### src/rtl/vga_pkg.sv
// Shared VGA timing constants and types for the pixel-stream overlay stages.
package vga_pkg;
    localparam int H_VISIBLE = 640;
    localparam int V_VISIBLE = 480;
    localparam int H_TOTAL   = 800;
    localparam int V_TOTAL   = 525;

    typedef struct packed {
        logic r;
        logic g;
        logic b;
    } rgb_t;

    typedef enum logic {IDLE = 1'b0, FLY = 1'b1} meteor_state_t;
endpackage

### src/rtl/meteor_lfsr8.sv
// 8-bit Fibonacci LFSR (taps 7,5,4,3), shifting left, advancing only when adv is high.
module meteor_lfsr8 #(
    parameter logic [7:0] SEED = 8'h5A
) (
    input  logic       clk,
    input  logic       rst_n,
    input  logic       adv,
    output logic [7:0] value
);
    always_ff @(posedge clk or negedge rst_n) begin
        if (!rst_n)   value <= SEED;
        else if (adv) value <= {value[6:0], value[7] ^ value[5] ^ value[4] ^ value[3]};
    end
endmodule

### src/rtl/meteor_overlay.sv
// Overlays an occasional diagonal shooting star on the scene stream; all outputs lag inputs by one clock.
module meteor_overlay
    import vga_pkg::*;
#(
    parameter int         TRAIL_LEN = 16,
    parameter int         SPEED     = 4,
    parameter int         MIN_DELAY = 30,
    parameter logic [7:0] LFSR_SEED = 8'h5A
) (
    input  logic       clk,
    input  logic       rst_n,
    input  logic       ena,
    input  logic       trigger,
    input  logic       in_r,
    input  logic       in_g,
    input  logic       in_b,
    input  logic       in_hsync_n,
    input  logic       in_vsync_n,
    input  logic       in_active,
    input  logic [9:0] hpos,
    input  logic [9:0] vpos,
    output logic       out_r,
    output logic       out_g,
    output logic       out_b,
    output logic       out_hsync_n,
    output logic       out_vsync_n,
    output logic       busy
);
    localparam logic [10:0] X_EXIT = 11'(H_VISIBLE + TRAIL_LEN);
    localparam logic [10:0] Y_EXIT = 11'(V_VISIBLE + TRAIL_LEN);
    localparam logic [10:0] SPD    = 11'(SPEED);
    localparam logic [10:0] TL     = 11'(TRAIL_LEN);
    localparam logic [10:0] TL_H   = 11'(TRAIL_LEN / 2);
    localparam logic [6:0]  MIN_D  = 7'(MIN_DELAY);

    meteor_state_t state, state_nx;
    logic [10:0]   head_x, head_x_nx, head_y, head_y_nx;
    logic [6:0]    delay_cnt, delay_nx;
    logic          trig_pend, vs_d, frame_tick, spawn;
    logic [7:0]    lfsr;

    assign frame_tick = vs_d & ~in_vsync_n;
    assign spawn      = frame_tick && (state == IDLE) && (trig_pend || delay_cnt == 7'd0);
    assign busy       = (state != IDLE);

    meteor_lfsr8 #(.SEED(LFSR_SEED)) u_lfsr (
        .clk   (clk),
        .rst_n (rst_n),
        .adv   (frame_tick),
        .value (lfsr)
    );

    always_comb begin
        state_nx  = state;
        head_x_nx = head_x;
        head_y_nx = head_y;
        delay_nx  = delay_cnt;
        if (frame_tick) begin
            case (state)
                IDLE: begin
                    if (trig_pend || delay_cnt == 7'd0) begin
                        state_nx  = FLY;
                        head_x_nx = {2'b00, lfsr, 1'b0};
                        head_y_nx = 11'd0;
                    end else begin
                        delay_nx = delay_cnt - 7'd1;
                    end
                end
                FLY: begin
                    head_x_nx = head_x + SPD;
                    head_y_nx = head_y + SPD;
                    // Exit once the whole trail has left the visible area.
                    if (head_x_nx >= X_EXIT || head_y_nx >= Y_EXIT) begin
                        state_nx = IDLE;
                        delay_nx = MIN_D + {1'b0, lfsr[5:0]};
                    end
                end
                default: state_nx = IDLE;
            endcase
        end
    end

    always_ff @(posedge clk or negedge rst_n) begin
        if (!rst_n) begin
            state     <= IDLE;
            head_x    <= '0;
            head_y    <= '0;
            delay_cnt <= MIN_D;
            trig_pend <= 1'b0;
            vs_d      <= 1'b1;
        end else begin
            state     <= state_nx;
            head_x    <= head_x_nx;
            head_y    <= head_y_nx;
            delay_cnt <= delay_nx;
            vs_d      <= in_vsync_n;
            if (spawn)                            trig_pend <= 1'b0;
            else if (trigger && state == IDLE)    trig_pend <= 1'b1;
        end
    end

    logic [10:0] dx, dy;
    logic        on;
    rgb_t        met, pix;

    assign dx = head_x - {1'b0, hpos};
    assign dy = head_y - {1'b0, vpos};
    assign on = (state == FLY) && in_active && ({1'b0, hpos} <= head_x) &&
                ({1'b0, vpos} <= head_y) && (dx == dy) && (dx < TL);

    always_comb begin
        if (dx < 11'd2)     met = '{r: 1'b1, g: 1'b1, b: 1'b1};
        else if (dx < TL_H) met = '{r: 1'b1, g: 1'b1, b: 1'b0};
        else                met = '{r: 1'b1, g: 1'b0, b: 1'b0};
        pix = (ena && on) ? met : '{r: in_r, g: in_g, b: in_b};
    end

    always_ff @(posedge clk or negedge rst_n) begin
        if (!rst_n) begin
            {out_r, out_g, out_b}      <= 3'b000;
            {out_hsync_n, out_vsync_n} <= 2'b11;
        end else begin
            {out_r, out_g, out_b}      <= {pix.r, pix.g, pix.b};
            {out_hsync_n, out_vsync_n} <= {in_hsync_n, in_vsync_n};
        end
    end
endmodule
### config.mk
export PLATFORM = asap7
export DESIGN_NAME = meteor_overlay
export DESIGN_NICKNAME = d
export VERILOG_FILES = /design/src/rtl/vga_pkg.sv /design/src/rtl/meteor_lfsr8.sv /design/src/rtl/meteor_overlay.sv
export SDC_FILE = /design/constraint.sdc
export NUM_CORES = 1
export LEC_CHECK = 0
export BUFFER_PORTS_ARGS = -buffer_cell BUFx2_ASAP7_75t_R
export CAP_MARGIN = 20
export CORE_MARGIN = 1
export CORE_UTILIZATION = 39
export CORNER = WC
export CTS_CLUSTER_DIAMETER = 10
export CTS_CLUSTER_SIZE = 24
export DETAILED_ROUTE_END_ITERATION = 16
export PLACE_DENSITY_LB_ADDON = 0.25
export SLEW_MARGIN = 20
export SYNTH_ARGS = -nofsm -noshare
export SYNTH_HDL_FRONTEND = slang
export SYNTH_SLANG_ARGS = --single-unit
### constraint.sdc
# times in ps, capacitances in fF
create_clock -name clk -period 840 [get_ports clk]
set_input_delay 84 -clock clk [delete_from_list [all_inputs] [get_ports clk]]
set_output_delay 84 -clock clk [all_outputs]
set_load 10 [all_outputs]
==> Word level (Yosys, flattened, before mapping) <==
Index checks and enable logic that the tools add are counted.
{ "classes": {"n_addsub": 6, "order_cmp": 7, "eq_ne": 4, "mux": 15, "bitwise": 6, "n_reduce_logical": 15} }
{ "op_table": {"columns": ["op", "n"], "rows": [
  ["one-hot mux 11 bit (2 select lines)", 2],
  ["adder 11 x 3 -> 11 bit, second input constant", 2],
  ["<= comparator 10 x 11 -> 1 bit", 2],
  ["two-way mux 11 bit", 2],
  ["subtractor 11 x 10 -> 11 bit", 2],
  ["two-way mux 7 bit", 2],
  ["one-hot mux 7 bit (2 select lines)", 1],
  ["equality test 11 bit", 1],
  ["greater-or-equal comparator 11 x 10 -> 1 bit, second input constant", 1],
  ["greater-or-equal comparator 11 x 9 -> 1 bit, second input constant", 1],
  ["< comparator 11 x 2 -> 1 bit, second input constant", 1],
  ["< comparator 11 x 4 -> 1 bit, second input constant", 1],
  ["< comparator 11 x 5 -> 1 bit, second input constant", 1],
  ["logical AND 1 bit", 9],
  ["adder 5 x 6 -> 7 bit, first input constant", 1],
  ["logical NOT 7 bit", 1],
  ["subtractor 7 x 1 -> 7 bit, second input constant", 1],
  ["two-way mux 1 bit", 4],
  ["two-way mux 2 bit", 2],
  ["!= test 2 bit, second input constant", 2],
  ["two-way mux 3 bit", 1],
  ["AND reduction 3 bit", 1],
  ["XOR 1 bit", 3],
  ["logical OR 1 bit", 2],
  ["other kinds (6)", 7]
]} }
{ "totals": {"ff_bits": 44, "out_inout_bits": 6} }

==> Logic depth before layout (Yosys ltp) <==
Gate-level depths: netlist (run 1).
{ "depth": {"ltp_word": 7, "depth_mapped": 11} }

==> Hierarchy <==
A second synthesis (run 1) with hierarchy kept.
{ "hier_totals": {"cells_unflattened": 442, "area_unflattened_um2": 57.985} }
{ "modules_own_cells": {"columns": ["mod", "instances", "cells_each", "area_each_um2", "seq_area_each_um2"], "rows": [
  ["meteor_overlay", 1, 403, 52.182, 12.510],
  ["meteor_lfsr8", 1, 39, 5.803, 3.033]
]} }

==> Worst setup path after synthesis (run 1) <==
Ideal clock, no wire load.
{ "synth_timing": {"kind": "reg-to-reg", "startpoint": "register head_x[1]", "endpoint": "register out_g", "setup_ps": 33.9, "arrival_ps": 630.8, "required_ps": 806.1, "setup_slack_ps": 175.3, "path_stages_with_launch": 11, "path_cell_list": "DFFASRHQNx1 -> FAx1 -> XOR2x2 -> OR3x1 -> AO21x1 -> AO211x2 -> OR4x1 -> OR4x1 -> OR4x2 -> NOR2x1 -> AO21x2"} }
{ "synth_lines": {"columns": ["element", "line_no", "text"], "rows": [
  ["start, declared", "meteor_overlay.sv:37", "logic [10:0] head_x, head_x_nx, head_y, head_y_nx;"],
  ["start signal, assigned", "meteor_overlay.sv:93", "head_x <= head_x_nx;"],
  ["end signal, assigned", "meteor_overlay.sv:123", "{out_r, out_g, out_b} <= {pix.r, pix.g, pix.b};"],
  ["end, declared", "meteor_overlay.sv:23", "output logic out_g,"]
]} }

==> impl_metrics.toml, run 1 <==
[run_status]
status = "finished, final reports clean"

[synth]
synth_seq_cells = 41
synth_cell_types = 42
synth_warnings = 1
syn_area_um2 = 56.32
synth_cells = 424
yosysSeqAreaShare = 0.2760
syn_avg_cell_area_um2 = 0.1328
synthArstFlopShare = 1.000
synth-main-ff-cell = "DFFASRHQNx1"

[floorplanning]
die_area_um2 = 196.5
fp.dieW_um = 14.02
start_util = 0.3955
rows = 44
pin_count = 36
die_y_um = 14.02
core_um2 = 142.4

[grt]
grt_max_degree = 30
grt_pass1_wl_um = 1755
track_usage = 0.06936
grt_overflow_total = 0
grt_pass1_vias = 3682

[power_and_ir_drop]
netSwitchingPower_uw = 147.8
intPower_uw = 197.1
combPwrFrac = 0.640
ir_worst_vdd_uv = 1200
p_seq_frac = 0.283
power_frac_clock = 0.077
p_sw_frac = 0.4278
power.density_nw_per_um2 = 5605
power_leakage_uw = 0.5727

[clock_network]
numCtsBuffers = 5
postCtsSetupBuffers = 0
insertion_delay_ps = 84
clk_pin_slew_ps = 38
cts.path.max_buffers = 2
cts-root-buf = "BUFx4"
clock-sinks = 41
h-tree-depth = 2
tritoncts = "built"

[sta]
grt_setup_unrepaired = "no"
hold_violations = 0
clock_skew_ps = 4.780
fin_tns_setup_ps = 0
finalCritPeriodShare = 0.8354
tightest_slew_ps = 229.6
slew_headroom = 0.2826
finalCriticalPeriod_ps = 701.8
fmax_ghz = 1.425
final-setup-viol-count = 0
report.final.slew_viol_count = 0

[setup_path]
crit_path_start_kind = "flop"
critPathRequiredTime_ps = 898
criticalPathCategory = "flop to flop"
critical_path.max_fanout = 4
cp.arrival_ps = 760
crit_path_end_kind = "flop"

[cells_and_area]
fin_nets = 509
n_antenna_cell = 0
drive_gt1_frac = 0.4008
fillers = 752
syn_to_final_growth_pct = 9.448
design_area_um2 = 61.64

[detailed_routing]
vias = 3963
routed_wl_um = 1083
post_drt_via_cell_ratio = 6.989
dr.pass1.iters = 4
drc_errors = 0
drtIter0Drc = 92
detail_route.wl_per_cell_um = 1.910
ant_nets = 0

[placed_design]
routabilityCongestion = 0.5356
dpl_cell_area_um2 = 60.74
dp_hpwl_um = 828
port_buffers = 35

[run]
maxCapViolations = 0

[min_path]
holdCritPathClass = "input pin to flop"
-- state kept, by name (all words and copies together) (netlist names) --
register      flops
u_lfsr.value      8
head_y            9
out_r             1
head_x           10
busy              1
trig_pend         1
out_b             1
out_hsync_n       1
out_g             1
out_vsync_n       1
delay_cnt         7
-- area by class of cell --
cell class	count	area (um^2)	area share
clock buffer	6	0.5832	0.009461
tie	41	1.793	0.02909
inverter	28	1.225	0.01987
clock inverter	2	0.1750	0.002838
multi-input combinational	321	36.84	0.5977
tap	88	2.566	0.04163
sequential	41	15.54	0.2521
timing repair buffer	40	2.916	0.04730
-- synth_stat cells (5+ instances only) --
cell,n,area (um^2)
OR2x2,15,1.312
XOR2x2,17,2.726
NOR2x1,7,0.6124
XNOR2x2,27,4.330
AND3x1,11,0.9623
BUFx2,27,1.968
AO22x1,5,0.6561
OR4x1,8,0.8165
OAI21x1,17,1.983
OR3x1,21,1.837
AOI21x1,12,1.400
NAND3x1,6,0.9623
OA21x2,28,2.858
DFFASRHQNx1,41,15.54
AO21x1,33,2.887
NAND2x1,24,2.100
OA211x2,13,1.516
MAJx2,10,1.312
OAI22x1,8,1.166
AO221x1,6,0.8748
INVx1,28,1.225
AND2x2,23,2.012
-- cells in the final DEF (no fill, tap or decap), types with 2 or more instances in the layout --
cell type and instances:
BUFx2 41, AND2x2 23, AND4x1 4, OAI21x1 17
AO21x2 2, OR2x2 15, OAI22x1 8, XOR2x2 17
OR5x1 4, XNOR2x2 27, NAND3x1 6, OA21x2 28
OR4x1 8, AOI211x1 3, TIEHIx1 41, AND3x1 11
NOR3x1 3, OR3x1 21, DFFASRHQNx1 41, AO21x1 33
NAND2x1 24, OR4x2 2, AO211x2 2, BUFx4 5
AO22x1 5, AOI21x1 12, AO221x1 6, NOR2x1 7
OA211x2 13, INVx1 28, MAJx2 10
-- worst max-delay path: stages (launching register included) --
cell and delay [ps]:
DFFASRHQNx1 118, FAx1 132, XOR2x2 61, OR3x1 46
AO21x1 33, AO211x2 35, OR4x1 58, OR4x1 64
OR4x2 69, NOR2x1 25, AO21x2 36
-- metal layers --
metal,track usage,vias to the layer above,routed length (um)
M1,-,1561,-
M2,0.1512,2231,433
M3,0.1456,143,550
M4,0.01565,28,63
M5,0.02356,0,35
M6,0,0,0
M7,0,-,0
-- logic make-up after synthesis --
family                   share of synthesized area
buffers and inverters                      0.06912
AND/OR/NAND/NOR                             0.2208
flip-flops                                  0.2760
adder cells (fa/ha/maj)                    0.02692
AO/OA/AOI/OAI                               0.2811
other                                    0.0007766
XOR/XNOR                                    0.1253
-- worst paths after layout --
path,to,slack (ps),startpoint,cells past startpoint
worst max register to register,out_g,138,head_x[1],10
worst min-delay path,out_hsync_n,21,in_hsync_n,2
worst max-delay path,out_g,138,head_x[1],10
min in group asynchronous,out_b,32,rst_n,1
worst min register to register,delay_cnt[4],82,delay_cnt[4],1
max in group asynchronous,delay_cnt[3],619,rst_n,2
-- stage by stage --
step | setup WS [ps] | utilization | cells | power [uW] | hold slack, ps
2_1_floorplan | 175.3 | - | 464 | 307.3 | 41.16
3_5_place_dp | 138.7 | 0.4265 | 557 | 320.5 | 83.04
4_1_cts | 140.2 | 0.4328 | 567 | 347.7 | 17.13
3_3_place_gp | 150.1 | 0.4265 | 557 | 318.2 | 81.38
6_report | 138.2 | 0.4328 | 567 | 345.5 | 21.16
5_1_grt | 125.7 | 0.4328 | 567 | 361.8 | 13.02
-- power groups by stage --
stage          clock [uW]  sequential, uW  combinational (uW)
2_1_floorplan           0            77.4                 230
3_3_place_gp            0            98.6                 220
3_5_place_dp            0            99.2                 221
4_1_cts              27.6            98.0                 222
5_1_grt              29.3             100                 232
6_report             26.6            97.8                 221
-- repair_timing --
item,in CTS,in global routing
resized for setup,0,0
hold endpoints to repair,2,0
hold buffers,2,0
Power figures use the tool's default switching activity.
==> run 2: changes to the inputs <==
==> constraint.sdc (replaced) <==
# times in ps, capacitances in fF
create_clock -name clk -period 590 [get_ports clk]
set_input_delay 59 -clock clk [delete_from_list [all_inputs] [get_ports clk]]
set_output_delay 59 -clock clk [all_outputs]
set_load 10 [all_outputs]
==> impl_metrics.toml, run 2 (synthesis gave the netlist of run 1 again) <==
[run_status]
status = "finished, violations left"
violations = "setup timing"

[cells_and_area]
drive_gt1_frac = 0.4752
design_area_um2 = 66.88
top_register = "head_x"
reg_top3 = "head_x x10, head_y x9, u_lfsr.value x8"
syn_to_final_growth_pct = 18.74
finalNonFillerCells = 633
n_antenna_cell = 0
largest_register_ffs = 10
final_common_cell = "BUFx2"
final_util = 0.4696
fin_nets = 575
layout_common_cells = "94 x BUFx2, 41 x DFFASRHQNx1, 41 x TIEHIx1"

[clock_network]
h-tree-depth = 2
tritoncts = "built"
numCtsBuffers = 5
insertion_delay_ps = 85
cts.path.max_buffers = 2
cts-root-buf = "BUFx4"
clk_pin_slew_ps = 37
clock-sinks = 41

[placed_design]
dp_hpwl_um = 931.1
dpl.cell_count = 611
pre_cts_slack_ps = -80.29
routabilityCongestion = 0.5426
dpl_cell_area_um2 = 64.95
port_buffers = 35

[setup_path]
critPathRequiredTime_ps = 669
crit_path_start_kind = "flop"
criticalPathCategory = "flop to flop"
crit_path_end_kind = "flop"
cp.arrival_ps = 733
critical_path.max_fanout = 4

[power_and_ir_drop]
p_sw_frac = 0.4137
netSwitchingPower_uw = 223.9
combPwrFrac = 0.704
power_leakage_uw = 0.6578
ir_worst_vdd_uv = 1560
intPower_uw = 316.7
power.density_nw_per_um2 = 8094
power_frac_clock = 0.070
p_seq_frac = 0.226

[detailed_routing]
drtIter0Drc = 98
wl_m2_um = 445
vias = 4231
wl_m4_um = 62
routed_wl_um = 1154
dr.pass1.iters = 4
detail_route.wl_per_cell_um = 1.823
top_layer_used = "M5"
drc_errors = 0
post_drt_via_cell_ratio = 6.684
routed-wl-m3_um = 616
ant_nets = 0

[sta]
setup_slack_ps = -64.40
clock_skew_ps = 6.452
fmax_ghz = 1.528
slew_headroom = 0.4521
report.final.slew_viol_count = 0
finalCriticalPeriod_ps = 654.4
grt_setup_unrepaired = "yes"
finalCritPeriodShare = 1.109
final-setup-viol-count = 3
whs_ps = 6.550
hold_violations = 0
tightest_slew_ps = 175.3

[grt]
grt_pass1_wl_um = 1883
track_usage = 0.07443
grt_max_degree = 29
grt_pass1_vias = 4033
grt_overflow_total = 0

[floorplanning]
rows = 44
die_y_um = 14.02
start_util = 0.3955
die_area_um2 = 196.5
core_um2 = 142.4
pin_count = 36
fp.dieW_um = 14.02

[run]
maxCapViolations = 0

[min_path]
holdCritPathClass = "input pin to flop"
[run 2: cell count changes in the layout (fill, tap and decap cells not counted), sizes merged]
cell / before / now
BUF: 46 / 112
[run 2: power groups by stage]
stage | logic [uW] | registers (uW) | clock network (uW)
after floorplan | 329 | 110 | 0
after global placement | 369 | 124 | 0
after detailed placement | 372 | 125 | 0
after CTS | 378 | 122 | 38.8
after global routing | 400 | 125 | 40.7
final | 381 | 122 | 37.8
[run 2: area by class of cell]
class,instances,area [um^2]
multi-input cells,321,36.96
well taps,88,2.566
inverters,28,1.225
flip-flops and latches,41,15.54
fillers,757,75.54
repair buffers,106,8.034
clock inverters,2,0.1750
clock buffers,6,0.5832
tie cells,41,1.793
[run 2: worst paths after layout]
kind | startpoint | endpoint | slack [ps] | depth (start not counted)
max | head_x[1] | out_g | -64 | 10
min | in_r | out_r | 7 | 2
max reg2reg | head_x[1] | out_g | -64 | 10
min reg2reg | delay_cnt[4] | delay_cnt[4] | 82 | 1
max in group asynchronous | rst_n | head_x[10] | 410 | 3
min in group asynchronous | rst_n | head_y[3] | 20 | 2
[run 2: worst max-delay path: stages (launching register included)]
cell and delay [ps]:
DFFASRHQNx1 109, FAx1 116, XOR2x2 59, OR3x1 43
AO21x1 33, AO211x2 34, OR4x1 51, OR4x1 57
OR5x1 74, AND2x2 36, AO21x2 37
[run 2: repair_timing]
| item | in CTS | in global routing |
|---|---|---|
| endpoints found under the setup margin | 8 | 9 |
| endpoints found under the hold margin | 13 | 0 |
| hold buffers | 5 | 0 |
| pin swaps | 11 | 2 |
| gates resized for setup | 1 | 4 |
| setup buffers | 6 | 4 |
[run 2: metal layers]
layer  track usage  vias to the layer above
M7               0                        -
M6               0                        0
M5         0.01889                        0
M4         0.01626                       25
M3          0.1657                      149
M2          0.1571                     2364
M1               -                     1693
[run 2: metrics by stage]
step	power [uW]	setup TNS [ps]
after floorplan	439.4	-190.8
after global placement	493.1	-200.3
after detailed placement	496.7	-243.9
after CTS	538.9	-201.8
after global routing	564.9	-249.3
final	541.3	-191.8
